[src/rtl/fetch_queue_if.sv]
// rtl/fetch_queue_if.sv - fetch front-end bus: imem request/response, branch redirect, decode handshake
interface fetch_queue_if;
    logic [31:0] imem_addr;
    logic        imem_en;
    logic [31:0] imem_data;
    logic        branch_taken;
    logic [31:0] branch_target;
    logic        stall;
    logic [31:0] instr;
    logic [31:0] instr_pc;
    logic        instr_valid;

    // master: the fetch queue itself
    modport master (
        output imem_addr, imem_en, instr, instr_pc, instr_valid,
        input  imem_data, branch_taken, branch_target, stall
    );

    // slave: memory, execute and decode around the fetch queue
    modport slave (
        input  imem_addr, imem_en, instr, instr_pc, instr_valid,
        output imem_data, branch_taken, branch_target, stall
    );
endinterface

[src/rtl/fetch_queue.sv]
// rtl/fetch_queue.sv - PC owner, credit-based imem fetch, {word,pc} FIFO to decode; optional FETCH_BYPASS_EN
module fetch_queue #(
    parameter logic [31:0] RESET_PC = 32'h0000_0000,
    parameter logic [31:0] PC_INC   = 32'd4,
    parameter int          DEPTH    = 2
) (
    input  logic          clk,
    input  logic          reset,
    fetch_queue_if.master bus
);
    localparam int PTR_W = $clog2(DEPTH);
    localparam int CNT_W = $clog2(DEPTH + 1);
    localparam int OCC_W = CNT_W + 1;
    typedef logic [OCC_W-1:0] occ_t;

    logic [31:0]      fetch_pc;
    logic             inflight;
    logic [31:0]      inflight_pc;
    logic [31:0]      mem_word [DEPTH];
    logic [31:0]      mem_pc   [DEPTH];
    logic [PTR_W-1:0] rd_ptr;
    logic [PTR_W-1:0] wr_ptr;
    logic [CNT_W-1:0] count;

    logic             head_valid;
    logic             bypass;
    logic             pop;
    logic             pop_fifo;
    logic             push;
    logic             credit;
    occ_t             occ;

    // A response landing in an empty queue may be handed straight to decode
`ifdef FETCH_BYPASS_EN
    assign bypass = (count == '0) & inflight & ~bus.branch_taken;
`else
    assign bypass = 1'b0;
`endif

    // Head selection, handshake and issue credit
    always_comb begin
        head_valid = (count != '0);
        bus.instr_valid = head_valid | bypass;
        if (head_valid) begin
            bus.instr    = mem_word[rd_ptr];
            bus.instr_pc = mem_pc[rd_ptr];
        end else if (bypass) begin
            bus.instr    = bus.imem_data;
            bus.instr_pc = inflight_pc;
        end else begin
            bus.instr    = 32'h0;
            bus.instr_pc = 32'h0;
        end
        pop      = bus.instr_valid & ~bus.stall & ~bus.branch_taken;
        pop_fifo = pop & head_valid;
        // a bypassed word that decode takes never occupies a slot
        push     = inflight & ~bus.branch_taken & ~(bypass & pop);
        // slots already promised (buffered + in flight) minus the one leaving now
        occ      = occ_t'(count) + occ_t'(inflight);
        credit   = occ < (occ_t'(DEPTH) + occ_t'(pop));
        bus.imem_en   = bus.branch_taken | credit;
        bus.imem_addr = bus.branch_taken ? bus.branch_target : fetch_pc;
    end

    // PC, in-flight tracking and FIFO storage; a branch flushes everything
    always_ff @(posedge clk or negedge reset) begin
        if (!reset) begin
            fetch_pc    <= RESET_PC;
            inflight    <= 1'b0;
            inflight_pc <= 32'h0;
            rd_ptr      <= '0;
            wr_ptr      <= '0;
            count       <= '0;
            for (int i = 0; i < DEPTH; i++) begin
                mem_word[i] <= 32'h0;
                mem_pc[i]   <= 32'h0;
            end
        end else if (bus.branch_taken) begin
            fetch_pc    <= bus.branch_target + PC_INC;
            inflight    <= 1'b1;
            inflight_pc <= bus.branch_target;
            rd_ptr      <= '0;
            wr_ptr      <= '0;
            count       <= '0;
        end else begin
            if (push) begin
                mem_word[wr_ptr] <= bus.imem_data;
                mem_pc[wr_ptr]   <= inflight_pc;
                wr_ptr           <= wr_ptr + 1'b1;
            end
            if (pop_fifo) begin
                rd_ptr <= rd_ptr + 1'b1;
            end
            count    <= count + CNT_W'(push) - CNT_W'(pop_fifo);
            inflight <= bus.imem_en;
            if (bus.imem_en) begin
                fetch_pc    <= fetch_pc + PC_INC;
                inflight_pc <= fetch_pc;
            end
        end
    end
endmodule

[src/flat_wrapper.sv]
// flat-port wrapper written by rule: the top's interface ports become plain ports
module fetch_queue_flat 
#(
    parameter logic [31:0] RESET_PC = 32'h0000_0000,
    parameter logic [31:0] PC_INC   = 32'd4,
    parameter int          DEPTH    = 2
)
  (clk, reset, bus_imem_addr, bus_imem_en, bus_instr, bus_instr_pc, bus_instr_valid, bus_imem_data, bus_branch_taken, bus_branch_target, bus_stall);
  fetch_queue_if bus_i ();
  input  logic clk;
  input  logic reset;
  output wire logic [$bits(bus_i.imem_addr)-1:0] bus_imem_addr;
  output wire logic [$bits(bus_i.imem_en)-1:0] bus_imem_en;
  output wire logic [$bits(bus_i.instr)-1:0] bus_instr;
  output wire logic [$bits(bus_i.instr_pc)-1:0] bus_instr_pc;
  output wire logic [$bits(bus_i.instr_valid)-1:0] bus_instr_valid;
  input wire logic [$bits(bus_i.imem_data)-1:0] bus_imem_data;
  input wire logic [$bits(bus_i.branch_taken)-1:0] bus_branch_taken;
  input wire logic [$bits(bus_i.branch_target)-1:0] bus_branch_target;
  input wire logic [$bits(bus_i.stall)-1:0] bus_stall;
  assign bus_imem_addr = bus_i.imem_addr;
  assign bus_imem_en = bus_i.imem_en;
  assign bus_instr = bus_i.instr;
  assign bus_instr_pc = bus_i.instr_pc;
  assign bus_instr_valid = bus_i.instr_valid;
  assign bus_i.imem_data = bus_imem_data;
  assign bus_i.branch_taken = bus_branch_taken;
  assign bus_i.branch_target = bus_branch_target;
  assign bus_i.stall = bus_stall;
  fetch_queue #(.RESET_PC(RESET_PC), .PC_INC(PC_INC), .DEPTH(DEPTH)) u_core (.clk(clk), .reset(reset), .bus(bus_i));
endmodule
[config.mk]
export PLATFORM = asap7
export DESIGN_NAME = fetch_queue_flat
export DESIGN_NICKNAME = d
export VERILOG_FILES = /design/src/rtl/fetch_queue_if.sv /design/src/rtl/fetch_queue.sv /design/src/flat_wrapper.sv
export SDC_FILE = /design/constraint.sdc
export NUM_CORES = 1
export LEC_CHECK = 0
export BUFFER_PORTS_ARGS = -buffer_cell BUFx2_ASAP7_75t_R
export CAP_MARGIN = 20
export CORE_UTILIZATION = 61
export CORNER = WC
export DETAILED_ROUTE_END_ITERATION = 8
export GPL_TIMING_DRIVEN = 1
export MAX_ROUTING_LAYER = M5
export PLACE_DENSITY = 0.83
export SLEW_MARGIN = 20
export SYNTH_ARGS = -nofsm -noshare
export SYNTH_HDL_FRONTEND = slang
export SYNTH_SLANG_ARGS = --single-unit
[constraint.sdc]
# times in ps, capacitances in fF
create_clock -name clk -period 645 [get_ports clk]
set_input_delay 0 -clock clk [delete_from_list [all_inputs] [get_ports clk]]
set_output_delay 0 -clock clk [all_outputs]
set_load 5 [all_outputs]
==> results.py, run 1 <==
metrics = {
    "synthesis": {
        "synth_common_cells": "DFFASRHQNx1, BUFx2, NAND2x1",
        "ys.warnings.count": 1,
        "yosysMostFrequentCell": "DFFASRHQNx1",
        "seq_area_frac_synth_pct": 47.13,
        "ys_ff_latch": 197,
        "async_flop_share_pct": 100.0,
        "synth_area_leaders": "DFFASRHQNx1, NAND2x1, AO21x1",
        "yosysTopAreaCell": "DFFASRHQNx1",
        "syn_area_um2": 158.4,
        "synthDistinctLibCells": 32,
        "synth_top_area_share_pct": 47.13,
        "synth_flop_cell": "DFFASRHQNx1",
        "synth.avg_cell_area_um2": 0.1424,
        "syn-instance-count": 1113,
    },
    "floorplan": {
        "core-area_um2": 255.5,
        "initial_utilization_pct": 62.02,
        "dieArea_um2": 328.2,
        "io_pins": 166,
        "num_rows": 59,
        "dieHeight_um": 18.12,
        "fp.dieW_um": 18.12,
    },
    "timing": {
        "period_share_pct": 82.29,
        "setup_ws_ps": 114.2,
        "rsz0062_at_grt": "false",
        "clock-skew-final_ps": 9.401,
        "finalSetupViolCount": 0,
        "slew_viol_final": 0,
        "hold_violations": 0,
        "worstMarginPinSlew_ps": 236.4,
        "tns_ps": 0,
        "layout_min_cycle_time_ps": 530.8,
        "holdWs_ps": 5.349,
        "fmax_mhz": 1884,
        "maxSlewHeadroom_pct": 26.11,
    },
    "placed_design": {
        "place.gp.congestion": 0.5811,
        "dp_hpwl_um": 1938,
        "place_area_um2": 170.7,
        "pre_cts_ws_ps": 129.5,
        "io_buffers": 165,
    },
    "critical_path": {
        "worstReg2RegEnd": "u_core.inflight_pc[2]$_DFFE_PN0P_",
        "crit_fanout": 37,
        "slowest_stage": "DFFASRHQNx1",
        "path_class": "reg2out",
        "cp_slowest_stage_delay_ps": 114,
        "critPathMostFrequentCell": "OA21x2",
        "worstPathRequired_ps": 645,
        "cp.arrival_ps": 531,
        "reg2reg_slack_ps": 152,
        "start_kind": "register",
        "rr_worst_depth": 6,
        "critPathBufInv": 3,
        "critPathTopFamily": "buffers and inverters",
        "reg2reg_from": "u_core.count[0]$_DFF_PN0_",
        "path_cells": "OA21x2, OA21x2, NOR2x1, INVx2, BUFx6f, BUFx2",
        "critPathCaptureType": "output pin",
    },
    "detailed_routing": {
        "wl_m2_um": 1164,
        "wl_m4_um": 373,
        "firstDrtPassIters": 4,
        "via_per_inst": 6.669,
        "wl_m3_um": 1621,
        "drtAntennaViolNets": 0,
        "wl_per_cell_um": 1.882,
        "via_count": 11431,
        "drc": 0,
        "drtIter0Drc": 283,
        "routed_wl_um": 3226,
    },
    "worst_hold_path": {
        "hold_end": "u_core.fetch_pc[11]$_DFFE_PN0P_",
        "hold_start": "bus_branch_target[10]",
        "hp-class": "in2reg",
        "hold_path_depth": 7,
    },
    "global_route": {
        "grt_max_degree": 93,
        "overflow": 0,
        "grt_first_pass_wirelength_um": 5257,
        "grtUsageTotal_pct": 15.85,
        "grt_pass1_vias": 10696,
    },
    "flow_run": {
        "max_cap_viol_count": 0,
    },
    "power": {
        "powerDensity_mw_per_mm2": 6076,
        "ir_worst_vdd_mv": 3.426,
        "p_leak_nw": 1819,
    },
    "cts": {
        "clock_latency_ps": 126,
        "path_clk_slew_ps": 29,
        "cts_buffers": 17,
        "cts_root_buf": "BUFx4",
        "cts_tree": "done",
        "cts.path.max_buffers": 2,
        "clock-sinks": 197,
        "htree_num_levels": 4,
    },
    "layout": {
        "drive_gt1_share_pct": 42.42,
        "num_antenna_cells": 0,
        "nNetsFinal": 1651,
        "fin_area_um2": 194.3,
        "area_delta_synth_final_pct": 22.64,
    },
    "status": {
        "status": "completed",
    },
}
through the flow:
stage	total power, mW	util (%)	cells
floorplan	0.8776	-	1309
global placement	0.9187	66.83	1441
detailed placement	0.9255	66.83	1441
CTS	1.177	76.03	1713
global route	1.219	76.05	1714
finish	1.181	76.05	1714
worst max path at each step:
| stage | startpoint | endpoint | slack [ps] | cells after the start |
|---|---|---|---|---|
| floorplan | u_core.fetch_pc[3]$_DFFE_PN0P_ | u_core.fetch_pc[27]$_DFFE_PN0P_ | 194 | 9 |
| global placement | bus_branch_taken | u_core.fetch_pc[28]$_DFFE_PN0P_ | 138 | 8 |
| detailed placement | bus_branch_taken | u_core.fetch_pc[28]$_DFFE_PN0P_ | 129 | 8 |
| CTS | u_core.count[0]$_DFF_PN0_ | bus_imem_en | 112 | 6 |
| global route | u_core.count[0]$_DFF_PN0_ | bus_imem_en | 89 | 6 |
| finish | u_core.count[0]$_DFF_PN0_ | bus_imem_en | 114 | 6 |
layer usage:
layer	part of all wire, %	global-route usage (%)
M2	36	30.24
M3	50	24.33
M4	12	3.023
M5	2.0	2.154
M6	0	-
M7	0	-
sequential cells by signal, summed over array words and instances, names as in the netlist:
name,flops
u_core.count,2
u_core.fetch_pc,32
u_core.inflight,1
u_core.inflight_pc,32
u_core.mem_pc,64
u_core.mem_word,64
u_core.rd_ptr,1
u_core.wr_ptr,1
tightest hold or removal path: cells and delay by family:
kind / cells / cell delay (ps)
compound gates: 2 / 59
buf+inv: 4 / 77
simple gates: 1 / 20
cell families (layout without fill, tap and decap cells):
kind of cell / count (synthesis) / count (layout) / share of synthesized area, %
and+or+nand+nor: 341 / 341 / 19.26
AOI/OAI and AO/OA: 315 / 315 / 21.28
buffers and inverters: 244 / 531 / 10.78
DFF: 197 / 197 / 47.13
xor gates and xnor gates: 15 / 15 / 1.528
other: 1 / 197 / 0.02761
layout make-up:
class / instances / area (um^2)
clock buffer: 20 / 3.922
clock inverter: 12 / 1.983
fill: 1166 / 61.18
inverter: 77 / 3.383
multi-input combinational: 671 / 66.65
sequential: 197 / 74.68
tap: 118 / 3.441
tie: 197 / 8.617
timing repair buffer: 422 / 31.64
layout by cell type, fill, tap and decap left out, types with 2 or more instances in the layout:
master,n
AO21x1,115
AND3x1,15
NOR2x1,86
AOI211x1,6
BUFx6f,7
INVx3,2
BUFx5,3
OA21x2,66
BUFx10,17
AND2x2,71
BUFx3,2
DFFASRHQNx1,197
INVx1,76
AND4x1,16
XNOR2x2,5
TIEHIx1,197
NAND2x1,136
OA211x2,64
BUFx2,408
AOI221x1,5
XOR2x2,9
OAI21x1,8
CKINVDCx6p67,2
AOI21x1,45
OR3x1,9
NAND3x1,2
INVx6,5
BUFx8,4
AND5x1,2
AND3x4,2
AO31x2,4
repair_timing:
item                                   CTS  global route
setup buffers                            0             0
hold buffers                           240             1
endpoints found under the hold margin  222            11
report_power, final:
group          internal, mW  switching, mW
Combinational         0.230          0.248
Sequential            0.411         0.0704
Clock                 0.109          0.111
Total                 0.750          0.428
No activity file was read; power rests on OpenSTA's default activity.
==> run 2, diff against run 1 <==
--- a/config.mk
+++ b/config.mk
@@ -7,12 +7,12 @@
 export LEC_CHECK = 0
 export BUFFER_PORTS_ARGS = -buffer_cell BUFx2_ASAP7_75t_R
 export CAP_MARGIN = 20
-export CORE_UTILIZATION = 61
+export CORE_UTILIZATION = 53
 export CORNER = WC
 export DETAILED_ROUTE_END_ITERATION = 8
 export GPL_TIMING_DRIVEN = 1
 export MAX_ROUTING_LAYER = M5
-export PLACE_DENSITY = 0.83
+export PLACE_DENSITY = 0.77
 export SLEW_MARGIN = 20
 export SYNTH_ARGS = -nofsm -noshare
 export SYNTH_HDL_FRONTEND = slang
==> constraint.sdc (replaced) <==
# times in ps, capacitances in fF
create_clock -name clk -period 480 [get_ports clk]
set_input_delay 0 -clock clk [delete_from_list [all_inputs] [get_ports clk]]
set_output_delay 0 -clock clk [all_outputs]
set_load 5 [all_outputs]
==> results.py, run 2 (synthesis gave the netlist of run 1 again) <==
metrics = {
    "global_route": {
        "grt_pass1_vias": 10972,
        "grt_first_pass_wirelength_um": 5299,
        "grt_max_degree": 73,
        "grtUsageTotal_pct": 14.25,
        "overflow": 0,
    },
    "critical_path": {
        "worstPathRequired_ps": 577,
        "critPathBufInv": 2,
        "cp_slowest_stage_delay_ps": 96,
        "crit_fanout": 16,
        "path_class": "reg2reg",
        "cp.arrival_ps": 563,
        "path_cells": "OR3x1, OAI21x1, AND3x1, AND3x4, AOI211x1, BUFx2, AOI211x1, BUFx2",
        "start_kind": "register",
        "slowest_stage": "DFFASRHQNx1",
        "critPathCaptureType": "register",
        "critPathTopFamily": "simple AND/OR/NAND/NOR gates",
    },
    "timing": {
        "worstMarginPinSlew_ps": 190.3,
        "rsz0062_at_grt": "true",
        "finalSetupViolCount": 0,
        "clock-skew-final_ps": 11.21,
        "slew_viol_final": 0,
        "setup_ws_ps": 13.82,
        "maxSlewHeadroom_pct": 40.52,
        "layout_min_cycle_time_ps": 466.2,
        "hold_violations": 0,
        "fmax_mhz": 2145,
        "period_share_pct": 97.12,
    },
    "layout": {
        "num_antenna_cells": 0,
        "nNetsFinal": 1696,
        "reg.largest.list": "u_core.mem_pc (64), u_core.mem_word (64)",
        "stdcell_count": 1767,
        "drive_gt1_share_pct": 44.06,
        "layout_commonest_cell": "BUFx2",
        "fin_area_um2": 198.8,
        "area_delta_synth_final_pct": 25.47,
        "layout_common_cells": "BUFx2, DFFASRHQNx1, TIEHIx1, NAND2x1, AO21x1",
    },
    "detailed_routing": {
        "via_per_inst": 6.531,
        "drtIter0Drc": 293,
        "drtAntennaViolNets": 0,
        "wl_m2_um": 1232,
        "via_count": 11540,
        "wl_m3_um": 1611,
        "wl_per_cell_um": 1.845,
        "wl_m4_um": 340,
        "drc": 0,
        "firstDrtPassIters": 4,
        "routed_wl_um": 3260,
    },
    "placed_design": {
        "place.gp.congestion": 0.5662,
        "dp_hpwl_um": 2091,
        "place_inst": 1482,
        "place_area_um2": 173.9,
        "io_buffers": 165,
        "pre_cts_ws_ps": 39.55,
    },
    "floorplan": {
        "fp.dieW_um": 19.29,
        "num_rows": 63,
        "dieArea_um2": 372.1,
        "initial_utilization_pct": 54.07,
        "dieHeight_um": 19.29,
        "core-area_um2": 293.0,
        "io_pins": 166,
    },
    "power": {
        "p_leak_nw": 1911,
        "powerDensity_mw_per_mm2": 8051,
        "totalPowerFinal_mw": 1.601,
        "ir_worst_vdd_mv": 3.451,
    },
    "cts": {
        "cts_buffers": 17,
        "cts_root_buf": "BUFx4",
        "clock_latency_ps": 130,
        "cts_tree": "done",
        "htree_num_levels": 4,
        "clock-sinks": 197,
        "cts.path.max_buffers": 2,
        "path_clk_slew_ps": 28,
    },
    "status": {
        "status": "completed",
    },
    "flow_run": {
        "max_cap_viol_count": 0,
    },
    "worst_hold_path": {
        "hp-class": "in2reg",
    },
}
[run 2: worst paths after layout]
path | endpoint | startpoint | slack, ps | cells past startpoint
setup / recovery | u_core.fetch_pc[19]$_DFFE_PN0P_ | u_core.fetch_pc[10]$_DFFE_PN0P_ | 14 | 8
hold / removal | u_core.inflight_pc[28]$_DFFE_PN0P_ | bus_branch_target[28] | 5 | 6
setup reg to reg | u_core.fetch_pc[19]$_DFFE_PN0P_ | u_core.fetch_pc[10]$_DFFE_PN0P_ | 14 | 8
hold reg to reg | u_core.mem_pc[58]$_DFFE_PN0P_ | u_core.mem_pc[58]$_DFFE_PN0P_ | 84 | 1
max in group asynchronous | u_core.mem_pc[59]$_DFFE_PN0P_ | reset | 297 | 7
min in group asynchronous | u_core.mem_pc[6]$_DFFE_PN0P_ | reset | 19 | 6
[run 2: area by class of cell]
type,count,area [um^2]
fill,1458,94.22
sequential,197,74.68
multi-input combinational,671,66.70
timing repair buffer,467,35.97
tie,197,8.617
clock buffer,19,3.747
tap,126,3.674
inverter,77,3.397
clock inverter,13,2.012
[run 2: what timing repair did]
item / 4_1_cts / 5_1_grt
setup buffers: 1 / 2
hold buffers: 250 / 0
endpoints found under the setup margin: 64 / 66
pin swaps: 0 / 7
endpoints found under the hold margin: 328 / 0
[run 2: worst min-delay path: stages]
cell     delay [ps]
BUFx2            23
BUFx2            26
AO21x1           32
BUFx2            35
NOR2x1           24
AOI21x1          15
[run 2: power breakdown]
part	total, mW	internal, mW	switching (mW)
combinational	0.664	0.325	0.338
clock	0.292	0.141	0.150
sequential	0.645	0.552	0.0919
total	1.60	1.02	0.580
[run 2: per-stage QoR]
stage          hold WS [ps]  utilization, %  setup TNS (ps)
3_3_place_gp          33.15           59.36               0
3_5_place_dp          32.14           59.36               0
6_report              5.166           67.85               0
5_1_grt              0.4991           67.85          -4.109
4_1_cts              0.3366           67.66               0
2_1_floorplan        -28.25               -               0
[run 2: per-layer routing]
metal,vias to the layer above,part of all wire (%),track usage [%]
M3,730,49,22.18
M5,0,2.3,2.225
M2,6321,38,26.40
M1,4407,-,-
M7,-,0,-
M4,82,10,2.692
M6,0,0,-
==> run 3, diff against run 2 <==
--- a/config.mk
+++ b/config.mk
@@ -5,14 +5,16 @@
 export SDC_FILE = /design/constraint.sdc
 export NUM_CORES = 1
 export LEC_CHECK = 0
+export ABC_AREA = 1
 export BUFFER_PORTS_ARGS = -buffer_cell BUFx2_ASAP7_75t_R
 export CAP_MARGIN = 20
 export CORE_UTILIZATION = 53
 export CORNER = WC
+export CTS_CLUSTER_SIZE = 30
 export DETAILED_ROUTE_END_ITERATION = 8
 export GPL_TIMING_DRIVEN = 1
 export MAX_ROUTING_LAYER = M5
-export PLACE_DENSITY = 0.77
+export PLACE_DENSITY = 0.76
 export SLEW_MARGIN = 20
 export SYNTH_ARGS = -nofsm -noshare
 export SYNTH_HDL_FRONTEND = slang
==> results.py, run 3 <==
metrics = {
    "critical_path": {
        "reg2reg_slack_ps": -8,
        "endpoint": "bus_imem_en",
        "critPathMostFrequentCell": "BUFx12f",
        "cp.arrival_ps": 490,
        "reg2reg_from": "u_core.count[1]$_DFF_PN0_",
        "crit_fanout": 2,
        "path_cells": "NAND2x1, AND3x2, XNOR2x2, NAND2x2, AOI21x1, INVx3, BUFx12f, BUFx12f",
        "crit_path_start": "u_core.count[1]$_DFF_PN0_",
        "worstPathRequired_ps": 480,
        "rr_worst_depth": 9,
        "critPathBufInv": 3,
        "critPathTopFamily": "simple AND/OR/NAND/NOR gates",
        "worstReg2RegEnd": "u_core.inflight_pc[20]$_DFFE_PN0P_",
        "critPathCaptureType": "output pin",
        "slowest_stage": "DFFASRHQNx1",
        "start_kind": "register",
        "crit_cells": 8,
        "cp_slowest_stage_delay_ps": 100,
        "path_class": "reg2out",
    },
    "detailed_routing": {
        "drc": 0,
        "firstDrtPassIters": 4,
        "drtAntennaViolNets": 0,
        "drtIter0Drc": 298,
        "wl_per_cell_um": 1.802,
        "routed_wl_um": 3472,
        "via_per_inst": 6.333,
        "via_count": 12203,
    },
    "layout": {
        "layout_common_cells": "BUFx2, NOR2x1, DFFASRHQNx1, TIEHIx1, NAND2x1",
        "drive_gt1_share_pct": 36.28,
        "reg.largest.list": "u_core.mem_pc (64), u_core.mem_word (64)",
        "area_delta_synth_final_pct": 24.74,
        "nNetsFinal": 1853,
        "layout_commonest_cell": "BUFx2",
        "fin_util_pct": 67.45,
        "fillers": 1623,
        "fin_area_um2": 210.3,
        "num_antenna_cells": 0,
    },
    "floorplan": {
        "fp.dieW_um": 19.84,
        "core-area_um2": 311.8,
        "initial_utilization_pct": 54.07,
        "num_rows": 65,
        "io_pins": 166,
        "dieHeight_um": 19.84,
        "dieArea_um2": 393.4,
    },
    "status": {
        "failed_checks": "negative setup slack",
        "status": "finished, violations left",
    },
    "power": {
        "totalPowerFinal_mw": 2.286,
        "p_leak_nw": 2007,
        "ir_worst_vdd_mv": 4.857,
        "powerDensity_mw_per_mm2": 10870,
    },
    "placed_design": {
        "dp_hpwl_um": 2246,
        "io_buffers": 165,
        "place_area_um2": 186.8,
        "place.gp.congestion": 0.5939,
    },
    "cts": {
        "cts_root_buf": "BUFx4",
        "clock_latency_ps": 128,
        "cts_tree": "done",
        "cts_buffers": 17,
        "path_clk_slew_ps": 27,
        "htree_num_levels": 4,
        "cts.path.max_buffers": 2,
        "clock-sinks": 197,
    },
    "timing": {
        "hold_violations": 0,
        "worstMarginPinSlew_ps": 242.2,
        "clock-skew-final_ps": 9.498,
        "finalSetupViolCount": 16,
        "layout_min_cycle_time_ps": 490.3,
        "rsz0062_at_grt": "true",
        "fmax_mhz": 2039,
        "setup_ws_ps": -10.33,
        "period_share_pct": 102.2,
        "maxSlewHeadroom_pct": 24.32,
        "slew_viol_final": 0,
    },
    "synthesis": {
        "syn-instance-count": 1260,
        "ys_ff_latch": 197,
        "ys.warnings.count": 1,
        "async_flop_share_pct": 100.0,
        "seq_area_frac_synth_pct": 44.30,
        "yosysMostFrequentCell": "NOR2x1",
        "synth_common_cells": "NOR2x1, DFFASRHQNx1, NAND2x1",
        "synth_top_area_share_pct": 44.30,
        "yosysTopAreaCell": "DFFASRHQNx1",
        "synthDistinctLibCells": 29,
        "synth_flop_cell": "DFFASRHQNx1",
        "synth.avg_cell_area_um2": 0.1338,
        "synth_area_leaders": "DFFASRHQNx1, NOR2x1, NAND2x1",
        "syn_area_um2": 168.6,
    },
    "global_route": {
        "grt_max_degree": 77,
        "grtUsageTotal_pct": 14.28,
        "overflow": 0,
        "grt_pass1_vias": 11427,
        "grt_first_pass_wirelength_um": 5629,
    },
    "flow_run": {
        "max_cap_viol_count": 0,
    },
    "worst_hold_path": {
        "hp-class": "in2reg",
    },
}
[run 3: report_power, final]
group          switching (mW)  total (mW)  leakage (nW)  internal, mW
logic                   0.669        1.21          1440         0.542
registers               0.137       0.778           464         0.640
clock network           0.139       0.295           103         0.157
total                   0.945        2.29          2010          1.34
[run 3: cells by family after synthesis]
family / Yosys count / share of synthesized area, %
AO/OA/AOI/OAI: 304 / 18.16
XOR/XNOR: 19 / 1.833
buffers and inverters: 260 / 9.677
flip-flops: 197 / 44.30
other: 1 / 0.02594
AND/OR/NAND/NOR: 479 / 26.01
[run 3: worst min path at each step]
stage / to / slack (ps) / cells past startpoint / startpoint
after floorplan: u_core.count[0]$_DFF_PN0_ / -28 / 0 / reset
after global placement: u_core.fetch_pc[3]$_DFFE_PN0P_ / 30 / 1 / reset
after detailed placement: u_core.fetch_pc[3]$_DFFE_PN0P_ / 30 / 1 / reset
after CTS: u_core.wr_ptr$_DFFE_PN0P_ / 0.4 / 5 / reset
after global routing: u_core.inflight_pc[6]$_DFFE_PN0P_ / 0.4 / 6 / bus_branch_target[6]
final: u_core.inflight_pc[6]$_DFFE_PN0P_ / 2 / 6 / bus_branch_target[6]
[run 3: per-stage QoR]
stage	setup TNS (ps)	hold WS (ps)	instances	worst slack, ps
detailed placement	0	30.14	1660	5.944
global placement	0	29.94	1660	13.94
CTS	-15.20	0.3803	1925	-13.28
global route	-604.1	0.3732	1927	-30.36
finish	-59.65	1.786	1927	-10.33
floorplan	0	-28.25	1456	2.194
[run 3: what timing repair did]
item | CTS | global route
hold buffers | 230 | 1
pin swaps | 4 | 3
endpoints found under the hold margin | 274 | 1
gates cloned | 0 | 1
setup buffers | 4 | 0
setup endpoints to repair | 66 | 93
[run 3: metal layers]
layer | wire length [um] | track usage, % | vias up
M1 | - | - | 4765
M7 | 0 | - | -
M5 | 82 | 2.119 | 0
M6 | 0 | - | 0
M2 | 1304 | 26.55 | 6594
M4 | 352 | 2.491 | 93
M3 | 1732 | 22.34 | 751
[run 3: worst min-delay path, delay by kind of cell]
family | cells | cell delay, ps
AO/OA/AOI/OAI | 1 | 26
buffers and inverters | 2 | 51
AND/OR/NAND/NOR | 3 | 75
[run 3: layout make-up]
cell class                      instances  area, um^2  share of cell area (%)
Timing Repair Buffer                  446       34.89                   16.59
Tie cell                              197       8.617                   4.097
Sequential cell                       197       74.68                   35.51
Tap cell                              130       3.791                   1.803
Multi-Input combinational cell        802       77.62                   36.91
Inverter                              124       5.511                   2.621
Clock buffer                           23       4.432                   2.108
Clock inverter                          8      0.7582                  0.3605
